## config.mk

```make
export PLATFORM = asap7
export DESIGN_NAME = backprop_sched_flat
export DESIGN_NICKNAME = d
export VERILOG_FILES = /design/src/rtl/backprop_sched_pkg.sv /design/src/rtl/backprop_sched_if.sv /design/src/rtl/backprop_sched.sv /design/src/flat_wrapper.sv
export SDC_FILE = /design/constraint.sdc
export NUM_CORES = 1
export LEC_CHECK = 0
export ABC_AREA = 1
export BUFFER_PORTS_ARGS = -buffer_cell BUFx2_ASAP7_75t_R
export CAP_MARGIN = 25
export CELL_PAD_IN_SITES_DETAIL_PLACEMENT = 0
export CELL_PAD_IN_SITES_GLOBAL_PLACEMENT = 1
export CORE_MARGIN = 0.75
export CORE_UTILIZATION = 36
export CORNER = WC
export DETAILED_ROUTE_END_ITERATION = 10
export PLACE_DENSITY_LB_ADDON = 0.1
export SLEW_MARGIN = 0
export SYNTH_ARGS = -nofsm -noshare
export SYNTH_HDL_FRONTEND = slang
export SYNTH_SLANG_ARGS = --single-unit
```

## constraint.sdc

```tcl
# times in ps, capacitances in fF
create_clock -name clk_i -period 390 [get_ports clk_i]
set_clock_uncertainty 5 [all_clocks]
set_input_delay 39 -clock clk_i [delete_from_list [all_inputs] [get_ports clk_i]]
set_output_delay 39 -clock clk_i [all_outputs]
set_load 3 [all_outputs]
```

## src/rtl/backprop_sched_pkg.sv

```systemverilog
// Shared definitions for the backward-pass weight scheduler: FSM states and
// default sizing.
package backprop_sched_pkg;

  localparam int unsigned N_HIDDEN_DEF = 4;
  localparam int unsigned W_W_DEF      = 8;
  localparam int unsigned H_W_DEF      = 10;
  localparam int unsigned TMO_DEF      = 15;

  typedef enum logic [2:0] {
    S_IDLE,
    S_CLEAR,
    S_ISSUE,
    S_WAIT,
    S_WRITE,
    S_DONE
  } state_t;

endpackage

```

## src/rtl/backprop_sched_if.sv

```systemverilog
// Handshake between the scheduler (master) and the shared weight-update unit
// (slave).
interface backprop_sched_if #(
  parameter int unsigned W_W = 8,
  parameter int unsigned H_W = 10
);
  logic           upd_en_o;
  logic           upd_clr_o;
  logic [H_W-1:0] upd_hidden_o;
  logic [W_W-1:0] upd_w_o;
  logic [W_W-1:0] upd_w_i;
  logic           upd_done_i;

  modport master (
    output upd_en_o, upd_clr_o, upd_hidden_o, upd_w_o,
    input  upd_w_i, upd_done_i
  );

  modport slave (
    input  upd_en_o, upd_clr_o, upd_hidden_o, upd_w_o,
    output upd_w_i, upd_done_i
  );
endinterface

```

## src/rtl/backprop_sched.sv

```systemverilog
// Sequences one backward pass over the hidden-to-output weight bank through a
// shared update unit: clear, enable, wait (with timeout), write back per slot.
module backprop_sched
  import backprop_sched_pkg::*;
#(
  parameter int unsigned N_HIDDEN = N_HIDDEN_DEF,
  parameter int unsigned W_W      = W_W_DEF,
  parameter int unsigned H_W      = H_W_DEF,
  parameter int unsigned TMO      = TMO_DEF,
  localparam int unsigned IDX_W   = $clog2(N_HIDDEN)
) (
  input  logic                    clk_i,
  input  logic                    rst_i,
  input  logic                    start_i,
  input  logic                    wclr_i,
  input  logic [N_HIDDEN*H_W-1:0] hidden_i,
  backprop_sched_if.master        upd,
  output logic [N_HIDDEN*W_W-1:0] weights_o,
  output logic [IDX_W-1:0]        idx_o,
  output logic                    busy_o,
  output logic                    done_o,
  output logic                    err_o
);

  state_t           state;
  logic [IDX_W-1:0] idx;
  logic [3:0]       tmo_cnt;
  logic [W_W-1:0]   bank [N_HIDDEN];
  logic             upd_en;
  logic             upd_clr;

  assign idx_o            = idx;
  assign busy_o           = (state != S_IDLE);
  assign upd.upd_en_o     = upd_en;
  assign upd.upd_clr_o    = upd_clr;
  assign upd.upd_hidden_o = hidden_i[idx*H_W +: H_W];
  assign upd.upd_w_o      = bank[idx];

  always_comb begin
    weights_o = '0;
    for (int unsigned k = 0; k < N_HIDDEN; k++) begin
      weights_o[k*W_W +: W_W] = bank[k];
    end
  end

  // Strobes are registered: each is raised on the edge that enters its state,
  // so it is high for exactly the cycle spent in that state.
  always_ff @(posedge clk_i or negedge rst_i) begin
    if (!rst_i) begin
      state   <= S_IDLE;
      idx     <= '0;
      tmo_cnt <= '0;
      err_o   <= 1'b0;
      done_o  <= 1'b0;
      upd_en  <= 1'b0;
      upd_clr <= 1'b0;
      for (int unsigned k = 0; k < N_HIDDEN; k++) bank[k] <= '0;
    end else if (wclr_i) begin
      state   <= S_IDLE;
      idx     <= '0;
      tmo_cnt <= '0;
      done_o  <= 1'b0;
      upd_en  <= 1'b0;
      upd_clr <= 1'b1;
      for (int unsigned k = 0; k < N_HIDDEN; k++) bank[k] <= '0;
    end else begin
      upd_en  <= 1'b0;
      upd_clr <= 1'b0;
      done_o  <= 1'b0;
      case (state)
        S_IDLE: begin
          if (start_i) begin
            state   <= S_CLEAR;
            idx     <= '0;
            err_o   <= 1'b0;
            upd_clr <= 1'b1;
          end
        end
        S_CLEAR: begin
          state  <= S_ISSUE;
          upd_en <= 1'b1;
        end
        S_ISSUE: begin
          state   <= S_WAIT;
          tmo_cnt <= '0;
        end
        S_WAIT: begin
          if (upd.upd_done_i) begin
            state <= S_WRITE;
          end else if (tmo_cnt == 4'(TMO)) begin
            state <= S_IDLE;
            idx   <= '0;
            err_o <= 1'b1;
          end else begin
            tmo_cnt <= tmo_cnt + 4'd1;
          end
        end
        S_WRITE: begin
          bank[idx] <= upd.upd_w_i;
          if (idx == IDX_W'(N_HIDDEN - 1)) begin
            state  <= S_DONE;
            done_o <= 1'b1;
          end else begin
            idx     <= idx + IDX_W'(1);
            state   <= S_CLEAR;
            upd_clr <= 1'b1;
          end
        end
        S_DONE: begin
          idx   <= '0;
          state <= S_IDLE;
        end
        default: state <= S_IDLE;
      endcase
    end
  end

endmodule

```

## src/flat_wrapper.sv

```systemverilog
// flat-port wrapper written by rule: the top's interface ports become plain ports
module backprop_sched_flat import backprop_sched_pkg::*;
#(
  parameter int unsigned N_HIDDEN = N_HIDDEN_DEF,
  parameter int unsigned W_W      = W_W_DEF,
  parameter int unsigned H_W      = H_W_DEF,
  parameter int unsigned TMO      = TMO_DEF,
  localparam int unsigned IDX_W   = $clog2(N_HIDDEN)
)
  (clk_i, rst_i, start_i, wclr_i, hidden_i, weights_o, idx_o, busy_o, done_o, err_o, upd_upd_en_o, upd_upd_clr_o, upd_upd_hidden_o, upd_upd_w_o, upd_upd_w_i, upd_upd_done_i);
  backprop_sched_if #(.W_W(W_W), .H_W(H_W)) upd_i ();
  input  logic clk_i;
  input  logic rst_i;
  input  logic start_i;
  input  logic wclr_i;
  input  logic [N_HIDDEN*H_W-1:0] hidden_i;
  output logic [N_HIDDEN*W_W-1:0] weights_o;
  output logic [IDX_W-1:0] idx_o;
  output logic busy_o;
  output logic done_o;
  output logic err_o;
  output wire logic [$bits(upd_i.upd_en_o)-1:0] upd_upd_en_o;
  output wire logic [$bits(upd_i.upd_clr_o)-1:0] upd_upd_clr_o;
  output wire logic [$bits(upd_i.upd_hidden_o)-1:0] upd_upd_hidden_o;
  output wire logic [$bits(upd_i.upd_w_o)-1:0] upd_upd_w_o;
  input wire logic [$bits(upd_i.upd_w_i)-1:0] upd_upd_w_i;
  input wire logic [$bits(upd_i.upd_done_i)-1:0] upd_upd_done_i;
  assign upd_upd_en_o = upd_i.upd_en_o;
  assign upd_upd_clr_o = upd_i.upd_clr_o;
  assign upd_upd_hidden_o = upd_i.upd_hidden_o;
  assign upd_upd_w_o = upd_i.upd_w_o;
  assign upd_i.upd_w_i = upd_upd_w_i;
  assign upd_i.upd_done_i = upd_upd_done_i;
  backprop_sched #(.N_HIDDEN(N_HIDDEN), .W_W(W_W), .H_W(H_W), .TMO(TMO)) u_core (.clk_i(clk_i), .rst_i(rst_i), .start_i(start_i), .wclr_i(wclr_i), .hidden_i(hidden_i), .upd(upd_i), .weights_o(weights_o), .idx_o(idx_o), .busy_o(busy_o), .done_o(done_o), .err_o(err_o));
endmodule
```

=== After elaboration in Yosys (flattened, before gate mapping) ===
Cells that the tools add are included.

* Register bits: 45
* Input bits: 53
* Output and inout bits: 57

* Add/subtract/negate cells: 2
* $mul: 1
* Magnitude comparators: 2
* Equality and inequality tests: 16
* Shifts and indexed selects: 1
* Mux-type cells: 37
* Bitwise gates (word level): 2
* Reduce and logical (&&, ||, !) cells: 11

{| class="wikitable"
|+ Operators with widths
! operator !! number
|-
| 32-bit two-way mux || 2
|-
| 40-bit by 7-bit indexed part select with 10-bit output || 1
|-
| 32-bit bitwise mux || 1
|-
| 8-bit two-way mux || 3
|-
| 8-bit binary-select mux with 2-bit select || 1
|-
| 8-bit demux with 2-bit select || 1
|-
| 3-bit two-way mux || 5
|-
| 3-bit case mux with 5 select lines || 1
|-
| 4-bit two-way mux || 3
|-
| 3-bit != test, second input constant || 4
|-
| 1-bit two-way mux || 11
|-
| 2-bit two-way mux || 5
|-
| 5-bit AND reduction || 2
|-
| 2-bit case mux with 4 select lines || 1
|-
| 4-bit case mux with 2 select lines || 1
|-
| 3-bit by 2-bit equality test with 1-bit output, second input constant || 2
|-
| 3-bit equality test, second input constant || 2
|-
| 3-bit nonzero test || 2
|-
| 2-bit by 3-bit multiplier with 5-bit output, second input constant || 1
|-
| 5-bit nonzero test || 1
|-
| 4-bit by 1-bit adder with 4-bit output, second input constant || 1
|-
| 4-bit equality test, second input constant || 1
|-
| 2-bit != test, second input constant || 2
|-
| 4-bit by 3-bit != test with 1-bit output, second input constant || 1
|-
| other kinds (15) || 17
|}

=== Longest topological paths before layout ===
Gate-level depths: netlist (run 1).

* Depth after elaboration: 8
* Gate-level depth with buffers: 9

=== Worst setup path after synthesis (run 1) ===
OpenSTA, ideal clock, no wires.

* Path kind: register -> register
* Start point: reg u_core.state[2]
* End point: reg u_core.tmo_cnt[2]
* Arrival time: 347.4 ps
* Data required time: 345.3 ps
* Slack: -2.0 ps
* Cell stages (with the launch flop): 9
* Path buffers: 1
* Clock period less this slack: 392.0 ps
* Cells stage by stage: DFFASRHQNx1 > BUFx12f > NAND2x1 > NOR2x2 > NAND2x1 > INVx1 > AOI21x1 > NAND2x1 > OAI21x1

* Word-level cells in the longest chain between the ends: 3

{| class="wikitable"
|+ RTL lines
! element !! line !! RTL
|-
| start: declaration || backprop_sched.sv:25 || <nowiki>state_t state;</nowiki>
|-
| start signal: assignment || backprop_sched.sv:50 || <nowiki>state <= S_IDLE;</nowiki>
|-
| start signal: assignment || backprop_sched.sv:59 || <nowiki>state <= S_IDLE;</nowiki>
|-
| start signal: assignment || backprop_sched.sv:73 || <nowiki>state <= S_CLEAR;</nowiki>
|-
| 3-bit by 2-bit equality test with 1-bit output || backprop_sched.sv:70 || <nowiki>case (state)</nowiki>
|-
| 3-bit != test (no line), or another cell as far along || n/a ||
|-
| 3-bit AND reduction (no line) or 4-bit two-way mux (tied branches) || n/a ||
|-
| end signal: assignment || backprop_sched.sv:95 || <nowiki>tmo_cnt <= tmo_cnt + 4'd1;</nowiki>
|-
| end: declaration || backprop_sched.sv:27 || <nowiki>logic [3:0] tmo_cnt;</nowiki>
|}

Several ways; a longest one is shown, not always the timed one.
A chain may end at the register's enable or synchronous reset.

=== Final worst setup path (run 1) ===
* Start point: reg u_core.idx[0] (netlist: u_core.idx_o[0])
* End point: out upd_upd_w_o[7]

* Word-level cells in the longest chain between the ends: 4

{| class="wikitable"
|+ RTL lines
! element !! line !! RTL
|-
| start: declaration || backprop_sched.sv:26 || <nowiki>logic [IDX_W-1:0] idx;</nowiki>
|-
| start signal: assignment || backprop_sched.sv:104 || <nowiki>idx <= idx + IDX_W'(1);</nowiki>
|-
| 2-bit NOT with 3-bit output (not written as such) || backprop_sched.sv:37 || <nowiki>assign upd.upd_w_o = bank[idx];</nowiki>
|-
| 8-bit binary-select mux with 2-bit select || backprop_sched.sv:37 ||
|-
| 8-bit two-way mux (not written as such) (2 in series) || backprop_sched.sv:37 ||
|-
| end: declaration || flat_wrapper.sv:25 || <nowiki>output wire logic [$bits(upd_i.upd_w_o)-1:0] upd_upd_w_o;</nowiki>
|}

No other way between the ends. The select of a mux whose other input is x is not followed.

==> results of run 1 <==
-- synth_stat cells, types with 4 or more instances --
library cell / n
NOR2x1_ASAP7_75t_R: 29
DFFASRHQNx1_ASAP7_75t_R: 45
OAI21x1_ASAP7_75t_R: 10
BUFx3_ASAP7_75t_R: 4
BUFx2_ASAP7_75t_R: 7
AOI21x1_ASAP7_75t_R: 4
AND3x1_ASAP7_75t_R: 10
INVx1_ASAP7_75t_R: 62
OAI22x1_ASAP7_75t_R: 16
AO21x1_ASAP7_75t_R: 33
AO22x1_ASAP7_75t_R: 32
AND2x2_ASAP7_75t_R: 12
OR2x2_ASAP7_75t_R: 7
OR3x1_ASAP7_75t_R: 5
NAND2x1_ASAP7_75t_R: 17
NAND2x2_ASAP7_75t_R: 6
-- per-layer routing --
metal / GRT usage [%] / share of wire (%) / vias to the layer above
M7: 0 / 0 / -
M1: - / - / 1365
M2: 20.3 / 38 / 1927
M3: 17.5 / 47 / 222
M5: 2.35 / 3.1 / 0
M4: 3.13 / 11 / 43
M6: 0 / 0 / 0
-- kinds of logic after synthesis --
kind of cell	count (synthesis)	synth area share, %
compound gates	96	27.3
buf+inv	79	10.7
flops	45	41.6
other cells	1	0.107
simple gates	89	20.3
-- registers in the layout, summed over array words and instances (netlist names) --
name,cells
u_core.upd.upd_clr_o,1
u_core.upd.upd_en_o,1
u_core.state,3
u_core.tmo_cnt,4
u_core.done_o,1
u_core.idx_o,2
u_core.weights_o,32
u_core.err_o,1
-- where the power goes --
| group | leakage (uW) | internal (uW) | switching [uW] |
|---|---|---|---|
| clock network | 0.0136 | 27.7 | 34.9 |
| registers | 0.0830 | 68.0 | 4.10 |
| logic | 0.615 | 36.3 | 43.7 |
-- repair_timing --
item	in CTS	in global routing
gates resized for setup	37	9
hold buffers	5	0
pin swaps	3	5
hold endpoints to repair	24	0
cloned	0	1
endpoints found under the setup margin	38	35
setup buffers	8	7
-- worst max-delay path: cells and delay by family (launching register included) --
kind,cells,cell delay (ps)
flops,1,118
buf+inv,3,105
compound gates,2,77
simple gates,1,28
-- stage by stage --
stage          hold slack, ps  setup slack (ps)  TNS [ps]  area (um^2)
2_1_floorplan            5.75             0.640         0         43.0
3_3_place_gp             67.6             -4.11     -20.2         54.5
3_5_place_dp             67.9             -6.91     -53.4         54.5
4_1_cts                  4.42             -71.1     -1573         57.3
5_1_grt                  5.68             -83.5     -2173         58.0
6_report                 4.35             -65.8     -1570         58.0
-- final timing paths --
path / startpoint / endpoint / slack, ps / cells past startpoint
setup / recovery: u_core.idx_o[0]$_DFFE_PN0P_ / upd_upd_w_o[7] / -66 / 6
hold / removal: start_i / u_core.err_o$_DFFE_PN0P_ / 4 / 4
setup reg to reg: u_core.idx_o[0]$_DFFE_PN0P_ / u_core.weights_o[22]$_DFFE_PN0P_ / -50 / 9
hold reg to reg: u_core.weights_o[29]$_DFFE_PN0P_ / u_core.weights_o[29]$_DFFE_PN0P_ / 78 / 1
max in group asynchronous: rst_i / u_core.weights_o[5]$_DFFE_PN0P_ / 292 / 4
min in group asynchronous: rst_i / u_core.weights_o[28]$_DFFE_PN0P_ / 21 / 4
-- layout make-up --
type / instances / share of cell area [%]
clock buffer: 7 / 1.31
clock inverter: 1 / 0.126
inverter: 65 / 5.15
multi-input combinational: 186 / 34.3
sequential: 45 / 29.4
tap: 78 / 3.92
tie: 45 / 3.39
timing repair buffer: 161 / 22.4
==> impl_results.html, run 1 <==
<table>
<tr><th>Metric</th><th>Value</th></tr>
<tr><th colspan="2">Clock tree</th></tr>
<tr><td>Clock tree from TritonCTS</td><td>done</td></tr>
<tr><td>CTS sink count</td><td>45</td></tr>
<tr><td>Clock slew at the register clock pins of the worst setup and hold paths</td><td>38 ps</td></tr>
<tr><td>Clock buffer count from CTS</td><td>5</td></tr>
<tr><td>H-Tree Level Count</td><td>2</td></tr>
<tr><td>Root buffer selected by CTS</td><td>BUFx4_ASAP7_75t_R</td></tr>
<tr><td>Clock latency on the worst-skew pair</td><td>83 ps</td></tr>
<tr><td>Buffers from clock root to sink, at most</td><td>2</td></tr>
<tr><th colspan="2">Place</th></tr>
<tr><td>Placer's final routability congestion estimate</td><td>0.568</td></tr>
<tr><td>Buffers added on ports</td><td>109</td></tr>
<tr><td>Half-perimeter wire length of the detailed placement result</td><td>831 um</td></tr>
<tr><td>Count of placed standard cells including taps</td><td>561</td></tr>
<tr><th colspan="2">STA</th></tr>
<tr><td>Setup repair after global routing missed its margin</td><td>true</td></tr>
<tr><td>Final-report hold violation count</td><td>0</td></tr>
<tr><td>Number of setup violations in the final report</td><td>34</td></tr>
<tr><td>Setup WS post-layout</td><td>-65.8 ps</td></tr>
<tr><td>Max Clock Freq</td><td>2190 MHz</td></tr>
<tr><td>Clock period minus final worst setup slack</td><td>456 ps</td></tr>
<tr><td>Transition time at the pin with the least slew margin</td><td>150 ps</td></tr>
<tr><td>Remaining max-slew budget at the tightest pin</td><td>53.0%</td></tr>
<tr><td>Fin crit share</td><td>117%</td></tr>
<tr><td>Max-slew violation total from the final report</td><td>0</td></tr>
<tr><th colspan="2">Final layout</th></tr>
<tr><td>Commonest non-fill, non-tap cells in the layout</td><td>125 x BUFx2_ASAP7_75t_R, 62 x INVx1_ASAP7_75t_R, 45 x DFFASRHQNx1_ASAP7_75t_R, 45 x TIEHIx1_ASAP7_75t_R</td></tr>
<tr><td>Combined area of the multi-input logic cells</td><td>19.9 um^2</td></tr>
<tr><td>Total area of sequential cells</td><td>17.1 um^2</td></tr>
<tr><td>Most frequent standard cell in the layout excluding fill and tap cells</td><td>BUFx2_ASAP7_75t_R</td></tr>
<tr><td>Growth of design area from synthesis to finish</td><td>41.3%</td></tr>
<tr><td>Number of cells in the finished layout apart from fillers</td><td>588</td></tr>
<tr><td>Count of antenna diodes in the layout</td><td>0</td></tr>
<tr><td>Share of the core filled with cells</td><td>51.8%</td></tr>
<tr><td>Share of final-layout standard cells stronger than drive strength 1</td><td>39.8%</td></tr>
<tr><td>Layout filler cell count</td><td>667</td></tr>
<tr><td>Post-layout nets</td><td>562</td></tr>
<tr><th colspan="2">Power and ir drop</th></tr>
<tr><td>Overall power of the completed layout</td><td>215 uW</td></tr>
<tr><td>Power Dens Cells</td><td>3720 nW/um^2</td></tr>
<tr><td>VDD IR max</td><td>1550 uV</td></tr>
<tr><td>Static leakage power</td><td>0.712 uW</td></tr>
<tr><th colspan="2">Job</th></tr>
<tr><td>Max-cap violations</td><td>0</td></tr>
<tr><th colspan="2">Floorplan</th></tr>
<tr><td>Placeable core region</td><td>112 um^2</td></tr>
<tr><td>Effective utilization at floorplan</td><td>36.6%</td></tr>
<tr><td>Rows</td><td>39</td></tr>
<tr><td>Die ar.</td><td>148 um^2</td></tr>
<tr><td>Die height</td><td>12.2 um</td></tr>
<tr><td>Die width</td><td>12.2 um</td></tr>
<tr><td>Count of pins on the block boundary</td><td>110</td></tr>
<tr><th colspan="2">GRT</th></tr>
<tr><td>Largest net degree at the start of global routing</td><td>22</td></tr>
<tr><td>First-pass GRT wire length</td><td>1690 um</td></tr>
<tr><td>GRT Overall Usage</td><td>8.83%</td></tr>
<tr><td>Overflow after GRT</td><td>0</td></tr>
<tr><td>Number of global-route vias before repair</td><td>3393</td></tr>
<tr><th colspan="2">Logic synthesis</th></tr>
<tr><td>Mapped cell area</td><td>41.0 um^2</td></tr>
<tr><td>Most common flop cell mapped by yosys</td><td>DFFASRHQNx1_ASAP7_75t_R</td></tr>
<tr><td>Gate Count Post-Synth</td><td>310</td></tr>
<tr><td>Largest area contributor in the netlist</td><td>DFFASRHQNx1_ASAP7_75t_R</td></tr>
<tr><td>Sequential share of the synthesized area</td><td>41.6%</td></tr>
<tr><td>Post-synth top area share</td><td>41.6%</td></tr>
<tr><td>Number of distinct library cells after synthesis</td><td>25</td></tr>
<tr><td>Mapped Avg Cell Area</td><td>0.132 um^2</td></tr>
<tr><td>Top cells by area, synth</td><td>DFFASRHQNx1_ASAP7_75t_R 42%, AO22x1_ASAP7_75t_R 10%, AO21x1_ASAP7_75t_R 7.0%</td></tr>
<tr><td>FF+latch count, synth</td><td>45</td></tr>
<tr><td>Share of synthesized registers carrying an async set or reset</td><td>100%</td></tr>
<tr><td>Yosys warns</td><td>1</td></tr>
<tr><th colspan="2">Worst setup path</th></tr>
<tr><td>Critical-path top delay cell</td><td>DFFASRHQNx1_ASAP7_75t_R</td></tr>
<tr><td>Startpoint-to-endpoint class of the critical path</td><td>reg -&gt; out</td></tr>
<tr><td>Endpoint type of the worst setup path</td><td>primary output</td></tr>
<tr><td>Required @ worst endpoint</td><td>346 ps</td></tr>
<tr><td>Most repeated library cell on the critical path</td><td>BUFx3_ASAP7_75t_R</td></tr>
<tr><td>Sort of element at the start of the critical path</td><td>flip-flop</td></tr>
<tr><td>Data arrival at the endpoint of the critical path</td><td>412 ps</td></tr>
<tr><td>Maximum fanout count along the critical path</td><td>5</td></tr>
<tr><td>Critical Path Max Stage Delay</td><td>118 ps</td></tr>
<tr><td>Cells along the critical path</td><td>INVx1, NOR2x1, BUFx3, AO22x1, AO21x1, BUFx3</td></tr>
<tr><th colspan="2">Drt</th></tr>
<tr><td>Sum of routed wire length over all layers</td><td>1090 um</td></tr>
<tr><td>Drt wl/cell</td><td>1.85 um</td></tr>
<tr><td>Remaining design rule violation count</td><td>0</td></tr>
<tr><td>Total number of vias</td><td>3557</td></tr>
<tr><td>Antenna Violating Nets Remaining</td><td>0</td></tr>
<tr><td>Vias per std cell</td><td>6.05</td></tr>
<tr><td>First-pass DRT Iterations</td><td>4</td></tr>
<tr><td>M2 WL</td><td>415 um</td></tr>
<tr><td>M4 routed wirelength</td><td>123 um</td></tr>
<tr><td>M3 Routed Length</td><td>512 um</td></tr>
<tr><td>Count of routing violations after the opening detailed-route iteration</td><td>44</td></tr>
<tr><th colspan="2">Hold path</th></tr>
<tr><td>Type of the tightest min-delay check</td><td>in -&gt; reg</td></tr>
<tr><th colspan="2">Outcome</th></tr>
<tr><td>Violated checks</td><td>setup timing</td></tr>
<tr><td>Outcome</td><td>finished with violations</td></tr>
</table>
Note: power is estimated with default switching activity, not from simulation.
==> run 2, diff against run 1 <==
--- a/config.mk
+++ b/config.mk
@@ -5,7 +5,6 @@
 export SDC_FILE = /design/constraint.sdc
 export NUM_CORES = 1
 export LEC_CHECK = 0
-export ABC_AREA = 1
 export BUFFER_PORTS_ARGS = -buffer_cell BUFx2_ASAP7_75t_R
 export CAP_MARGIN = 25
 export CELL_PAD_IN_SITES_DETAIL_PLACEMENT = 0
==> run 2 against run 1 <==
  * The flow still finishes with violations (setup timing)
  * Sequential share of layout area is 0.72 points lower
  * Global-route usage is 0.87 points lower
  * Die area is 10% higher
  * Flip-flop and latch count stayed put
  * Synthesized area is 11% higher
  * Synthesized cell count is 18% higher
  * Utilization is 4.0 points lower
  * Via count is 5.4% higher
==> impl_results.html, run 2 <==
<table>
<tr><th>Metric</th><th>Value</th></tr>
<tr><th colspan="2">Outcome</th></tr>
<tr><td>Outcome</td><td>finished with violations</td></tr>
<tr><td>Violated checks</td><td>setup timing</td></tr>
<tr><th colspan="2">Clock tree</th></tr>
<tr><td>Clock tree from TritonCTS</td><td>done</td></tr>
<tr><td>CTS sink count</td><td>45</td></tr>
<tr><td>Clock buffer count from CTS</td><td>5</td></tr>
<tr><td>Clock slew at the register clock pins of the worst setup and hold paths</td><td>42 ps</td></tr>
<tr><td>Root buffer selected by CTS</td><td>BUFx4_ASAP7_75t_R</td></tr>
<tr><td>Buffers from clock root to sink, at most</td><td>2</td></tr>
<tr><td>H-Tree Level Count</td><td>2</td></tr>
<tr><td>Clock latency on the worst-skew pair</td><td>84 ps</td></tr>
<tr><th colspan="2">STA</th></tr>
<tr><td>Post-Route Hold Slack</td><td>0.0669 ps</td></tr>
<tr><td>Final-report hold violation count</td><td>0</td></tr>
<tr><td>Remaining max-slew budget at the tightest pin</td><td>56.3%</td></tr>
<tr><td>Fin crit share</td><td>117%</td></tr>
<tr><td>Number of setup violations in the final report</td><td>18</td></tr>
<tr><td>Max Clock Freq</td><td>2190 MHz</td></tr>
<tr><td>Transition time at the pin with the least slew margin</td><td>140 ps</td></tr>
<tr><td>Setup repair after global routing missed its margin</td><td>true</td></tr>
<tr><td>Setup WS post-layout</td><td>-66.9 ps</td></tr>
<tr><td>Clock period minus final worst setup slack</td><td>457 ps</td></tr>
<tr><td>Max-slew violation total from the final report</td><td>0</td></tr>
<tr><th colspan="2">Logic synthesis</th></tr>
<tr><td>Compound-Gate Fraction of Synth Area</td><td>24.2%</td></tr>
<tr><td>Post-synth top area share</td><td>37.3%</td></tr>
<tr><td>Post-synth top cells</td><td>48 x INVx1_ASAP7_75t_R, 45 x DFFASRHQNx1_ASAP7_75t_R, 44 x AO21x1_ASAP7_75t_R</td></tr>
<tr><td>Number of distinct library cells after synthesis</td><td>29</td></tr>
<tr><td>Largest area contributor in the netlist</td><td>DFFASRHQNx1_ASAP7_75t_R</td></tr>
<tr><td>Synthesized-area fraction occupied by xor and xnor cells</td><td>0%</td></tr>
<tr><td>Gate Count Post-Synth</td><td>367</td></tr>
<tr><td>Leading cell type by number of instances after synthesis</td><td>INVx1_ASAP7_75t_R</td></tr>
<tr><td>Yosys warns</td><td>1</td></tr>
<tr><td>Share of synthesized cell area in and, or, nand and nor gates</td><td>22.9%</td></tr>
<tr><td>Most common flop cell mapped by yosys</td><td>DFFASRHQNx1_ASAP7_75t_R</td></tr>
<tr><td>Sequential share of the synthesized area</td><td>37.3%</td></tr>
<tr><td>FF+latch count, synth</td><td>45</td></tr>
<tr><td>Share of synthesized cell area in full adder, half adder and majority cells</td><td>0%</td></tr>
<tr><td>Top cells by area, synth</td><td>DFFASRHQNx1_ASAP7_75t_R 37%, OA211x2_ASAP7_75t_R 8.7%, AO21x1_ASAP7_75t_R 8.4%</td></tr>
<tr><td>Mapped cell area</td><td>45.7 um^2</td></tr>
<tr><td>Dominant combinational cell family by area after synthesis</td><td>compound AO/OA/AOI/OAI gates</td></tr>
<tr><td>Share of synthesized registers carrying an async set or reset</td><td>100%</td></tr>
<tr><td>Mapped Avg Cell Area</td><td>0.125 um^2</td></tr>
<tr><th colspan="2">Hold path</th></tr>
<tr><td>Type of the tightest min-delay check</td><td>in -&gt; async</td></tr>
<tr><th colspan="2">Worst setup path</th></tr>
<tr><td>Sort of element at the start of the critical path</td><td>flip-flop</td></tr>
<tr><td>R2r endpoint</td><td>u_core.weights_o[12]$_DFFE_PN0P_</td></tr>
<tr><td>Endpoint type of the worst setup path</td><td>primary output</td></tr>
<tr><td>Startpoint-to-endpoint class of the critical path</td><td>reg -&gt; out</td></tr>
<tr><td>Most repeated library cell on the critical path</td><td>BUFx3_ASAP7_75t_R</td></tr>
<tr><td>Data arrival at the endpoint of the critical path</td><td>413 ps</td></tr>
<tr><td>Cells along the critical path</td><td>BUFx3, BUFx6f, BUFx12f, NAND2x1, OA211x2, AO21x1, BUFx3</td></tr>
<tr><td>Register-to-register setup slack</td><td>7 ps</td></tr>
<tr><td>Worst r2r path cells</td><td>6</td></tr>
<tr><td>Required @ worst endpoint</td><td>346 ps</td></tr>
<tr><td>Critical Path Max Stage Delay</td><td>95 ps</td></tr>
<tr><td>Maximum fanout count along the critical path</td><td>12</td></tr>
<tr><td>Critical-path top delay cell</td><td>DFFASRHQNx1_ASAP7_75t_R</td></tr>
<tr><td>Launch point of the worst reg-to-reg path</td><td>u_core.idx_o[0]$_DFFE_PN0P_</td></tr>
<tr><th colspan="2">Power and ir drop</th></tr>
<tr><td>VDD IR max</td><td>1630 uV</td></tr>
<tr><td>Power Dens Cells</td><td>3150 nW/um^2</td></tr>
<tr><td>Static leakage power</td><td>0.773 uW</td></tr>
<tr><th colspan="2">Floorplan</th></tr>
<tr><td>Die height</td><td>12.8 um</td></tr>
<tr><td>Die ar.</td><td>163 um^2</td></tr>
<tr><td>Rows</td><td>41</td></tr>
<tr><td>Count of pins on the block boundary</td><td>110</td></tr>
<tr><td>Die width</td><td>12.8 um</td></tr>
<tr><td>Effective utilization at floorplan</td><td>36.8%</td></tr>
<tr><td>Placeable core region</td><td>124 um^2</td></tr>
<tr><th colspan="2">GRT</th></tr>
<tr><td>Largest net degree at the start of global routing</td><td>26</td></tr>
<tr><td>First-pass GRT wire length</td><td>1700 um</td></tr>
<tr><td>Number of global-route vias before repair</td><td>3515</td></tr>
<tr><td>Overflow after GRT</td><td>0</td></tr>
<tr><td>GRT Overall Usage</td><td>7.96%</td></tr>
<tr><th colspan="2">Final layout</th></tr>
<tr><td>Post-layout nets</td><td>576</td></tr>
<tr><td>Max reg flops</td><td>32</td></tr>
<tr><td>Commonest non-fill, non-tap cells in the layout</td><td>118 x BUFx2_ASAP7_75t_R, 46 x INVx1_ASAP7_75t_R, 45 x DFFASRHQNx1_ASAP7_75t_R, 45 x TIEHIx1_ASAP7_75t_R, 44 x AO21x1_ASAP7_75t_R</td></tr>
<tr><td>Growth of design area from synthesis to finish</td><td>30.0%</td></tr>
<tr><td>Most frequent standard cell in the layout excluding fill and tap cells</td><td>BUFx2_ASAP7_75t_R</td></tr>
<tr><td>Share of final-layout standard cells stronger than drive strength 1</td><td>48.1%</td></tr>
<tr><td>Count of antenna diodes in the layout</td><td>0</td></tr>
<tr><th colspan="2">Drt</th></tr>
<tr><td>Vias per std cell</td><td>6.19</td></tr>
<tr><td>Antenna Violating Nets Remaining</td><td>0</td></tr>
<tr><td>Sum of routed wire length over all layers</td><td>1070 um</td></tr>
<tr><td>First-pass DRT Iterations</td><td>3</td></tr>
<tr><td>Total number of vias</td><td>3750</td></tr>
<tr><td>Count of routing violations after the opening detailed-route iteration</td><td>83</td></tr>
<tr><td>Drt wl/cell</td><td>1.77 um</td></tr>
<tr><td>Remaining design rule violation count</td><td>0</td></tr>
<tr><th colspan="2">Place</th></tr>
<tr><td>Worst setup timing slack at the placement stage</td><td>4.89 ps</td></tr>
<tr><td>Placer's final routability congestion estimate</td><td>0.532</td></tr>
<tr><td>Half-perimeter wire length of the detailed placement result</td><td>779 um</td></tr>
<tr><td>Buffers added on ports</td><td>109</td></tr>
<tr><th colspan="2">Job</th></tr>
<tr><td>Max-cap violations</td><td>0</td></tr>
</table>
==> run 2: cell types whose count changed in the layout (fill, tap and decap cells not counted), sizes merged, moves of 10 or more <==
cell / change
NOR2: -17
AO22: -25
AND4: +10
NAND2: +15
INV: -14
AO21: +11
OA21: +12
OA211: +34
AND2: +10
OAI22: -13
==> run 2: worst max-delay path by stage <==
stage                           startpoint                               end  slack [ps]  cells after the start
2_1_floorplan  u_core.idx_o[1]$_DFFE_PN0P_  u_core.weights_o[13]$_DFFE_PN0P_           7                      7
3_3_place_gp   u_core.state[1]$_DFFE_PN0P_     u_core.tmo_cnt[1]$_DFFE_PN0P_           9                      5
6_report       u_core.idx_o[0]$_DFFE_PN0P_                    upd_upd_w_o[4]         -67                      7
3_5_place_dp   u_core.state[1]$_DFFE_PN0P_     u_core.tmo_cnt[1]$_DFFE_PN0P_           5                      5
4_1_cts        u_core.idx_o[0]$_DFFE_PN0P_                    upd_upd_w_o[1]         -68                      7
5_1_grt        u_core.idx_o[0]$_DFFE_PN0P_                    upd_upd_w_o[4]         -81                      7
==> run 2: what timing repair did <==
| item | in CTS | in global routing |
|---|---|---|
| hold buffers | 12 | 0 |
| gates resized for setup | 25 | 12 |
| endpoints found under the hold margin | 54 | 0 |
| setup buffers | 5 | 1 |
| cloned | 2 | 1 |
| endpoints found under the setup margin | 22 | 29 |
==> run 2: final cells by class <==
cell class,count,area [um^2]
flip-flops and latches,45,17.1
repair buffers,158,13.3
clock inverters,2,0.204
inverters,50,2.26
multi-input cells,218,21.5
well taps,82,2.39
fillers,727,64.9
clock buffers,6,0.714
tie cells,45,1.97
==> run 2: metrics by stage <==
stage | cells | setup TNS [ps] | power [uW] | cell area (um^2) | utilization (%)
floorplan | 411 | 0 | 100 | 47.7 | -
global placement | 577 | 0 | 117 | 55.8 | 44.9
detailed placement | 577 | 0 | 117 | 55.8 | 44.9
CTS | 604 | -1162 | 188 | 59.0 | 47.4
global route | 606 | -1391 | 195 | 59.4 | 47.8
finish | 606 | -1113 | 188 | 59.4 | 47.8
==> run 2: worst max-delay path: cells and delay by family, from the launching register on <==
family	cells	cell delay [ps]
buf+inv	4	129
compound gates	2	89
simple gates	1	14
flops	1	95
==> run 2: logic make-up (layout without fill, tap and decap cells) <==
family	Yosys count	in the layout
buf+inv	103	216
simple gates	114	114
flops	45	45
compound gates	104	104
other cells	1	45
==> run 2: per-layer routing <==
| layer | vias up | GRT usage [%] | routed length [um] |
|---|---|---|---|
| M2 | 2025 | 18.9 | 448 |
| M4 | 56 | 2.56 | 83 |
| M5 | 0 | 1.94 | 33 |
| M1 | 1471 | - | - |
| M6 | 0 | 0 | 0 |
| M3 | 198 | 15.6 | 507 |
| M7 | - | 0 | 0 |
==> run 2: power breakdown <==
group / internal [uW] / switching [uW] / leakage (uW)
clock network: 29.3 / 38.3 / 0.0160
registers: 63.4 / 1.08 / 0.0831
logic: 27.4 / 27.2 / 0.674
total: 120 / 66.6 / 0.773
